### src/rtl/noc_packetizer_if.sv
// Packetizer bus bundle: descriptor, payload stream, flit and credit lines.
// slave = packetizer side, master = source/router side.
interface noc_packetizer_if #(
  parameter int DATA_W = 32,
  parameter int ADDR_W = 2
);
  logic              pkt_valid;
  logic              pkt_ready;
  logic [ADDR_W-1:0] pkt_dest_x;
  logic [ADDR_W-1:0] pkt_dest_y;
  logic [3:0]        pkt_len;
  logic              data_valid;
  logic              data_ready;
  logic [DATA_W-1:0] data_in;
  logic [DATA_W+1:0] flit_out;
  logic              flit_valid;
  logic              credit_in;
  logic              credit_err;

  modport slave (
    input  pkt_valid, pkt_dest_x, pkt_dest_y, pkt_len,
    input  data_valid, data_in, credit_in,
    output pkt_ready, data_ready, flit_out, flit_valid,
    output credit_err
  );

  modport master (
    output pkt_valid, pkt_dest_x, pkt_dest_y, pkt_len,
    output data_valid, data_in, credit_in,
    input  pkt_ready, data_ready, flit_out, flit_valid,
    input  credit_err
  );
endinterface

### src/rtl/noc_packetizer.sv
// NoC packetizer: descriptor + payload stream -> HEAD/BODY/TAIL flits,
// credit flow control toward the router local-port input buffer.
// Ports: clk, rst (async active-high), bus (noc_packetizer_if.slave):
//   pkt_valid/pkt_ready/pkt_dest_x/pkt_dest_y/pkt_len  descriptor
//   data_valid/data_ready/data_in                     payload stream
//   flit_out/flit_valid                               registered flits
//   credit_in/credit_err                              credit return
// Optional macro NOC_PACKETIZER_STATS_EN adds pkt_count, flit_count,
// stall_count (16-bit saturating).
module noc_packetizer #(
  parameter int DATA_W    = 32,
  parameter int ADDR_W    = 2,
  parameter int BUF_DEPTH = 4,
  parameter int SRC_X     = 0,
  parameter int SRC_Y     = 0,
  parameter int MAX_LEN   = 8
) (
  input  logic             clk,
  input  logic             rst,
  noc_packetizer_if.slave  bus
`ifdef NOC_PACKETIZER_STATS_EN
  ,
  output logic [15:0]      pkt_count,
  output logic [15:0]      flit_count,
  output logic [15:0]      stall_count
`endif
);

  localparam int CW = $clog2(BUF_DEPTH + 1);
  localparam logic [CW-1:0] CRED_MAX = CW'(BUF_DEPTH);
  localparam logic [3:0]    LEN_MAX  = 4'(MAX_LEN);

  localparam logic [1:0] S_IDLE = 2'd0;
  localparam logic [1:0] S_HEAD = 2'd1;
  localparam logic [1:0] S_PAY  = 2'd2;

  localparam logic [1:0] T_HEAD = 2'b01;
  localparam logic [1:0] T_BODY = 2'b10;
  localparam logic [1:0] T_TAIL = 2'b11;

  logic [1:0]        state_q, state_d;
  logic [ADDR_W-1:0] dx_q, dx_d;
  logic [ADDR_W-1:0] dy_q, dy_d;
  logic [3:0]        len_q, len_d;
  logic [3:0]        cnt_q, cnt_d;
  logic [CW-1:0]     cred_q, cred_d;
  logic              err_q, err_d;
  logic              fv_q, fv_d;
  logic [DATA_W+1:0] fo_q, fo_d;

  logic              has_cred;
  logic              accept;
  logic              send_head;
  logic              send_pay;
  logic              send;
  logic              last;
  logic [3:0]        len_clamp;
  logic [DATA_W-1:0] head_pl;

  assign has_cred  = (cred_q != '0);
  assign accept    = bus.pkt_valid && (state_q == S_IDLE);
  assign send_head = (state_q == S_HEAD) && has_cred;
  assign send_pay  = (state_q == S_PAY) && has_cred
                   && bus.data_valid;
  assign send      = send_head || send_pay;
  assign last      = (cnt_q == len_q - 4'd1);

  assign bus.pkt_ready  = (state_q == S_IDLE);
  assign bus.data_ready = (state_q == S_PAY) && has_cred;
  assign bus.flit_out   = fo_q;
  assign bus.flit_valid = fv_q;
  assign bus.credit_err = err_q;

  always_comb begin
    len_clamp = bus.pkt_len;
    if (bus.pkt_len == 4'd0) begin
      len_clamp = 4'd1;
    end else if (bus.pkt_len > LEN_MAX) begin
      len_clamp = LEN_MAX;
    end
  end

  always_comb begin
    head_pl = '0;
    head_pl[ADDR_W-1:0]          = dx_q;
    head_pl[2*ADDR_W-1:ADDR_W]   = dy_q;
    head_pl[3*ADDR_W-1:2*ADDR_W] = ADDR_W'(SRC_X);
    head_pl[4*ADDR_W-1:3*ADDR_W] = ADDR_W'(SRC_Y);
    head_pl[4*ADDR_W+3:4*ADDR_W] = len_q;
  end

  always_comb begin
    state_d = state_q;
    dx_d    = dx_q;
    dy_d    = dy_q;
    len_d   = len_q;
    cnt_d   = cnt_q;
    case (state_q)
      S_IDLE: begin
        if (accept) begin
          state_d = S_HEAD;
          dx_d    = bus.pkt_dest_x;
          dy_d    = bus.pkt_dest_y;
          len_d   = len_clamp;
          cnt_d   = 4'd0;
        end
      end
      S_HEAD: begin
        if (send_head) state_d = S_PAY;
      end
      S_PAY: begin
        if (send_pay) begin
          cnt_d = cnt_q + 4'd1;
          if (last) state_d = S_IDLE;
        end
      end
      default: state_d = S_IDLE;
    endcase
  end

  always_comb begin
    fv_d = send;
    fo_d = fo_q;
    unique case (1'b1)
      send_head: fo_d = {T_HEAD, head_pl};
      send_pay:  fo_d = {last ? T_TAIL : T_BODY, bus.data_in};
      default:   fo_d = fo_q;
    endcase
  end

  // A return while the counter is full has no slot to give back;
  // flag it and keep the count. Send + return cancel out.
  always_comb begin
    cred_d = cred_q;
    err_d  = err_q;
    unique case ({send, bus.credit_in})
      2'b10: cred_d = cred_q - CW'(1);
      2'b01: begin
        if (cred_q == CRED_MAX) err_d  = 1'b1;
        else                    cred_d = cred_q + CW'(1);
      end
      default: cred_d = cred_q;
    endcase
  end

  always_ff @(posedge clk or posedge rst) begin
    if (rst) begin
      state_q <= S_IDLE;
      dx_q    <= '0;
      dy_q    <= '0;
      len_q   <= 4'd1;
      cnt_q   <= 4'd0;
      cred_q  <= CRED_MAX;
      err_q   <= 1'b0;
      fv_q    <= 1'b0;
      fo_q    <= '0;
    end else begin
      state_q <= state_d;
      dx_q    <= dx_d;
      dy_q    <= dy_d;
      len_q   <= len_d;
      cnt_q   <= cnt_d;
      cred_q  <= cred_d;
      err_q   <= err_d;
      fv_q    <= fv_d;
      fo_q    <= fo_d;
    end
  end

`ifdef NOC_PACKETIZER_STATS_EN
  logic [15:0] pc_q, pc_d;
  logic [15:0] fc_q, fc_d;
  logic [15:0] sc_q, sc_d;
  logic        pending;

  // Something would go out this cycle if a credit were available.
  assign pending = (state_q == S_HEAD)
                || ((state_q == S_PAY) && bus.data_valid);

  always_comb begin
    pc_d = pc_q;
    fc_d = fc_q;
    sc_d = sc_q;
    if (send_pay && last && pc_q != 16'hFFFF)
      pc_d = pc_q + 16'd1;
    if (send && fc_q != 16'hFFFF)
      fc_d = fc_q + 16'd1;
    if (pending && !has_cred && sc_q != 16'hFFFF)
      sc_d = sc_q + 16'd1;
  end

  always_ff @(posedge clk or posedge rst) begin
    if (rst) begin
      pc_q <= '0;
      fc_q <= '0;
      sc_q <= '0;
    end else begin
      pc_q <= pc_d;
      fc_q <= fc_d;
      sc_q <= sc_d;
    end
  end

  assign pkt_count   = pc_q;
  assign flit_count  = fc_q;
  assign stall_count = sc_q;
`endif

endmodule

### src/flat_wrapper.sv
// flat-port wrapper written by rule: the top's interface ports become plain ports
module noc_packetizer_flat 
#(
  parameter int DATA_W    = 32,
  parameter int ADDR_W    = 2,
  parameter int BUF_DEPTH = 4,
  parameter int SRC_X     = 0,
  parameter int SRC_Y     = 0,
  parameter int MAX_LEN   = 8
)
  (clk, rst, bus_pkt_valid, bus_pkt_dest_x, bus_pkt_dest_y, bus_pkt_len, bus_data_valid, bus_data_in, bus_credit_in, bus_pkt_ready, bus_data_ready, bus_flit_out, bus_flit_valid, bus_credit_err);
  noc_packetizer_if #(.DATA_W(DATA_W), .ADDR_W(ADDR_W)) bus_i ();
  input  logic clk;
  input  logic rst;
  input wire logic [$bits(bus_i.pkt_valid)-1:0] bus_pkt_valid;
  input wire logic [$bits(bus_i.pkt_dest_x)-1:0] bus_pkt_dest_x;
  input wire logic [$bits(bus_i.pkt_dest_y)-1:0] bus_pkt_dest_y;
  input wire logic [$bits(bus_i.pkt_len)-1:0] bus_pkt_len;
  input wire logic [$bits(bus_i.data_valid)-1:0] bus_data_valid;
  input wire logic [$bits(bus_i.data_in)-1:0] bus_data_in;
  input wire logic [$bits(bus_i.credit_in)-1:0] bus_credit_in;
  output wire logic [$bits(bus_i.pkt_ready)-1:0] bus_pkt_ready;
  output wire logic [$bits(bus_i.data_ready)-1:0] bus_data_ready;
  output wire logic [$bits(bus_i.flit_out)-1:0] bus_flit_out;
  output wire logic [$bits(bus_i.flit_valid)-1:0] bus_flit_valid;
  output wire logic [$bits(bus_i.credit_err)-1:0] bus_credit_err;
  assign bus_i.pkt_valid = bus_pkt_valid;
  assign bus_i.pkt_dest_x = bus_pkt_dest_x;
  assign bus_i.pkt_dest_y = bus_pkt_dest_y;
  assign bus_i.pkt_len = bus_pkt_len;
  assign bus_i.data_valid = bus_data_valid;
  assign bus_i.data_in = bus_data_in;
  assign bus_i.credit_in = bus_credit_in;
  assign bus_pkt_ready = bus_i.pkt_ready;
  assign bus_data_ready = bus_i.data_ready;
  assign bus_flit_out = bus_i.flit_out;
  assign bus_flit_valid = bus_i.flit_valid;
  assign bus_credit_err = bus_i.credit_err;
  noc_packetizer #(.DATA_W(DATA_W), .ADDR_W(ADDR_W), .BUF_DEPTH(BUF_DEPTH), .SRC_X(SRC_X), .SRC_Y(SRC_Y), .MAX_LEN(MAX_LEN)) u_core (.clk(clk), .rst(rst), .bus(bus_i));
endmodule
### config.mk
export PLATFORM = asap7
export DESIGN_NAME = noc_packetizer_flat
export DESIGN_NICKNAME = d
export VERILOG_FILES = /design/src/rtl/noc_packetizer_if.sv /design/src/rtl/noc_packetizer.sv /design/src/flat_wrapper.sv
export SDC_FILE = /design/constraint.sdc
export NUM_CORES = 1
export LEC_CHECK = 0
export ABC_AREA = 0
export BUFFER_PORTS_ARGS = -buffer_cell BUFx2_ASAP7_75t_R
export CAP_MARGIN = 20
export CORE_ASPECT_RATIO = 1.2
export CORE_MARGIN = 1.5
export CORE_UTILIZATION = 48
export CORNER = TC
export DETAILED_ROUTE_END_ITERATION = 8
export PLACE_DENSITY = 0.8
export SYNTH_ARGS = -nofsm -noshare
export SYNTH_HDL_FRONTEND = slang
export SYNTH_SLANG_ARGS = --single-unit
### constraint.sdc
# times in ps, capacitances in fF
create_clock -name clk -period 280 [get_ports clk]
set_input_delay 14 -clock clk [delete_from_list [all_inputs] [get_ports clk]]
set_output_delay 14 -clock clk [all_outputs]
set_load 0.5 [all_outputs]
==> metrics <==
Adder-Cell Fraction of Synth Area=0.00551; drt wl/cell=1.66 um; Hold Crit Class=in -> reg; Worst-Margin Slew=138 ps; status=finished, violations left; Final Hold Viols=0; first-pass GRT wire length=1430 um; Leak=between 30 and 40 nW; Reg2Reg Depth=8; Port Buffers=82; # IOs=83; DRT Pass-1 Iters=3; Final Instance Count excl. Fillers=542; share of the synthesized area in the top cell type=0.542; CTS tree=done; routed via count=3164; syn_area_per_cell=0.154 um2; sequential area share after synthesis=0.542; final wirelength=901 um; worst endpoint required time=335 ps; failing checks=setup timing; gr ovfl total=0; FP Rows=35; #FFs+latches synth=53; maxcap violations=0; placed insts=447; pwr/cell area=18800 nW/um2; CP Class=reg -> reg; Synth area leader=DFFASRHQNx1; worst-skew pair later-pin latency=57 ps; Clock Root Buffer=BUFx2; RSZ-0062 raised after global routing=yes; setup violators final=1; post-layout min period=294 ps; Final Skew=5.72 ps; XOR/XNOR Fraction of Synth Area=0.0346; R2R Path End=u_core.cred_q[2]; antenna cells=0; FF-to-FF setup slack=-14 ps; synthesis-to-layout area growth=47.7%; kind of end point of the critical path=flip-flop; DR vias/cell=5.84; # DRC=0; CP Max Fanout=3; compound-gate portion of the synthesized area=0.201; Critical Path Start Type=flip-flop; Die Span Y=12.6 um; mapped cell area=37.1 um2; CTS sink cnt=53; Synth cell types=34; DRT iter0 DRCs=64; Initial Util=0.491; Final Util=0.725; post-synthesis simple-gate area fraction=0.117; Core Box Area=75.5 um2; ratio of cells with drive above 1 in the final layout=0.479; Bufs on Longest Clock Path=2; synth top area cells=DFFASRHQNx1 54%, AO22x1 11%, INVx1 6.5%; crit path DAT=349 ps; Worst R2R Start=u_core.cred_q[0]; cells after synthesis=around 240; Final WS setup=-14.2 ps; min-delay src=bus_data_in[27]; DRT antenna net count=0; Max Fclk=between 3 and 4 GHz; Worst VDD drop=between 4 and 5 mV; YS warnings=1; slew margin rel.=0.570; GRT Overall Usage=0.0775; cell depth of the worst hold path=4; Reg clk slew, reported paths=just under 50 ps; Post-DP HPWL=just over 600 um; Hold Path End=u_core.bus.flit_out[27]; max-slew violations=0; post-route clock period utilization=1.05; full die area=around 140 um2; vias in the first global route=3038; GP Congestion=0.504; floorplan die width=11.0 um; Nets=518; H-tree depth=2; combinational family with the most area after synthesis=compound AO/OA/AOI/OAI gates; largest net degree at the start of global routing=31; clock buffer count from CTS=5
==> worst max path at each step <==
| stage | start | slack, ps | depth (start not counted) | end |
|---|---|---|---|---|
| after detailed placement | u_core.cred_q[2] | -9 | 8 | u_core.cred_q[2] |
| after global routing | u_core.cred_q[0] | -25 | 8 | u_core.cred_q[2] |
| after global placement | u_core.cred_q[2] | -6 | 8 | u_core.cred_q[2] |
| after floorplan | u_core.cred_q[2] | -42 | 10 | u_core.cred_q[2] |
| final | u_core.cred_q[0] | -14 | 8 | u_core.cred_q[2] |
| after CTS | u_core.cred_q[0] | -13 | 8 | u_core.cred_q[2] |
==> synth_stat cells (all sizes together) <==
library cell / number
AND3: 12
AO21: 15
OR2: 6
AND4: 3
INV: 56
OA21: 8
NAND2: 3
NAND3: 1
OR4: 4
AO22: 32
FA: 1
OR5: 2
AND5: 1
AND2: 5
AOI211: 1
BUF: 13
XNOR2: 4
TIEHI: 1
AO32: 1
DFFASRHQN: 53
XOR2: 4
NOR2: 3
OAI21: 4
AOI21: 1
OR3: 5
OA211: 2
==> layout by cell type, fill, tap and decap left out, drive strengths merged, types with 3 or more instances in the layout <==
cell | synthesis | routed
TIEHI | 1 | 53
XNOR2 | 4 | 4
NAND2 | 3 | 3
INV | 56 | 57
OR4 | 4 | 4
OR3 | 5 | 5
AO21 | 15 | 15
XOR2 | 4 | 4
AO22 | 32 | 32
AND3 | 12 | 12
BUF | 13 | 191
NOR2 | 3 | 3
AND4 | 3 | 3
OR2 | 6 | 6
OA21 | 8 | 8
AND2 | 5 | 5
OAI21 | 4 | 4
DFFASRHQN | 53 | 53
==> state kept, by name (all words and copies together) (netlist names) <==
| name | flops |
|---|---|
| u_core.bus.flit_out | 34 |
| u_core.cnt_q | 4 |
| u_core.len_q | 4 |
| u_core.cred_q | 3 |
| u_core.dx_q | 2 |
| u_core.dy_q | 2 |
| u_core.state_q | 2 |
| u_core.bus.credit_err | 1 |
| u_core.bus.flit_valid | 1 |
==> routing by layer <==
layer	wire length, um	share of wire	track usage
M2	314	0.35	0.167
M3	460	0.51	0.168
M4	89	0.099	0.0201
M5	36	0.040	0.0214
M6	0	0	0
M7	0	0	0
==> critical path, cell delays in order (launching register included) <==
cell and delay (ps):
DFFASRHQNx1 74, NAND3x1 30, AND4x2 40, OR3x1 24, FAx1 27, INVx1 19, AND3x1 27, AOI211x1 16
OR3x2 34
==> metrics by stage <==
| stage | area [um2] | TNS [ps] | hold WS [ps] | setup slack [ps] | total power, mW |
|---|---|---|---|---|---|
| after global placement | 47.5 | -46.8 | 39.4 | -5.94 | 0.872 |
| after CTS | 53.8 | -230 | 0.379 | -13.4 | 1.01 |
| after global routing | 54.8 | -92.6 | -0.330 | -25.1 | 1.07 |
| after detailed placement | 47.5 | -66.7 | 39.7 | -8.80 | 0.881 |
| final | 54.8 | -14.2 | 2.24 | -14.2 | 1.03 |
| after floorplan | 39.4 | -45.7 | 22.8 | -42.4 | 0.753 |
==> where the power goes <==
part	internal, mW	switching, mW
clock network	0.0349	0.0694
registers	0.331	0.0437
logic	0.297	0.250
==> layout make-up <==
cell class                 count  area (um2)
inverter                      56        2.48
timing repair buffer         185        13.9
clock buffer                   6       0.569
clock inverter                 1      0.0729
tap                           70        2.04
tie                           53        2.32
sequential                    53        20.1
multi-input combinational    118        13.3
fill                         376        20.8
==> cells by family (layout without fill, tap and decap cells) <==
logic type	after synthesis	after routing
buffers and inverters	69	248
AND/OR/NAND/NOR	45	45
adder cells (fa/ha/maj)	1	1
flip-flops	53	53
XOR/XNOR	8	8
AO/OA/AOI/OAI	64	64
other	1	53
==> repair_timing <==
action	in CTS	in global routing
resized for setup	1	3
pin swaps	0	5
setup endpoints to repair	36	36
setup buffers	3	4
endpoints found under the hold margin	69	7
hold buffers	74	7
No activity file was read; power rests on OpenSTA's default activity.
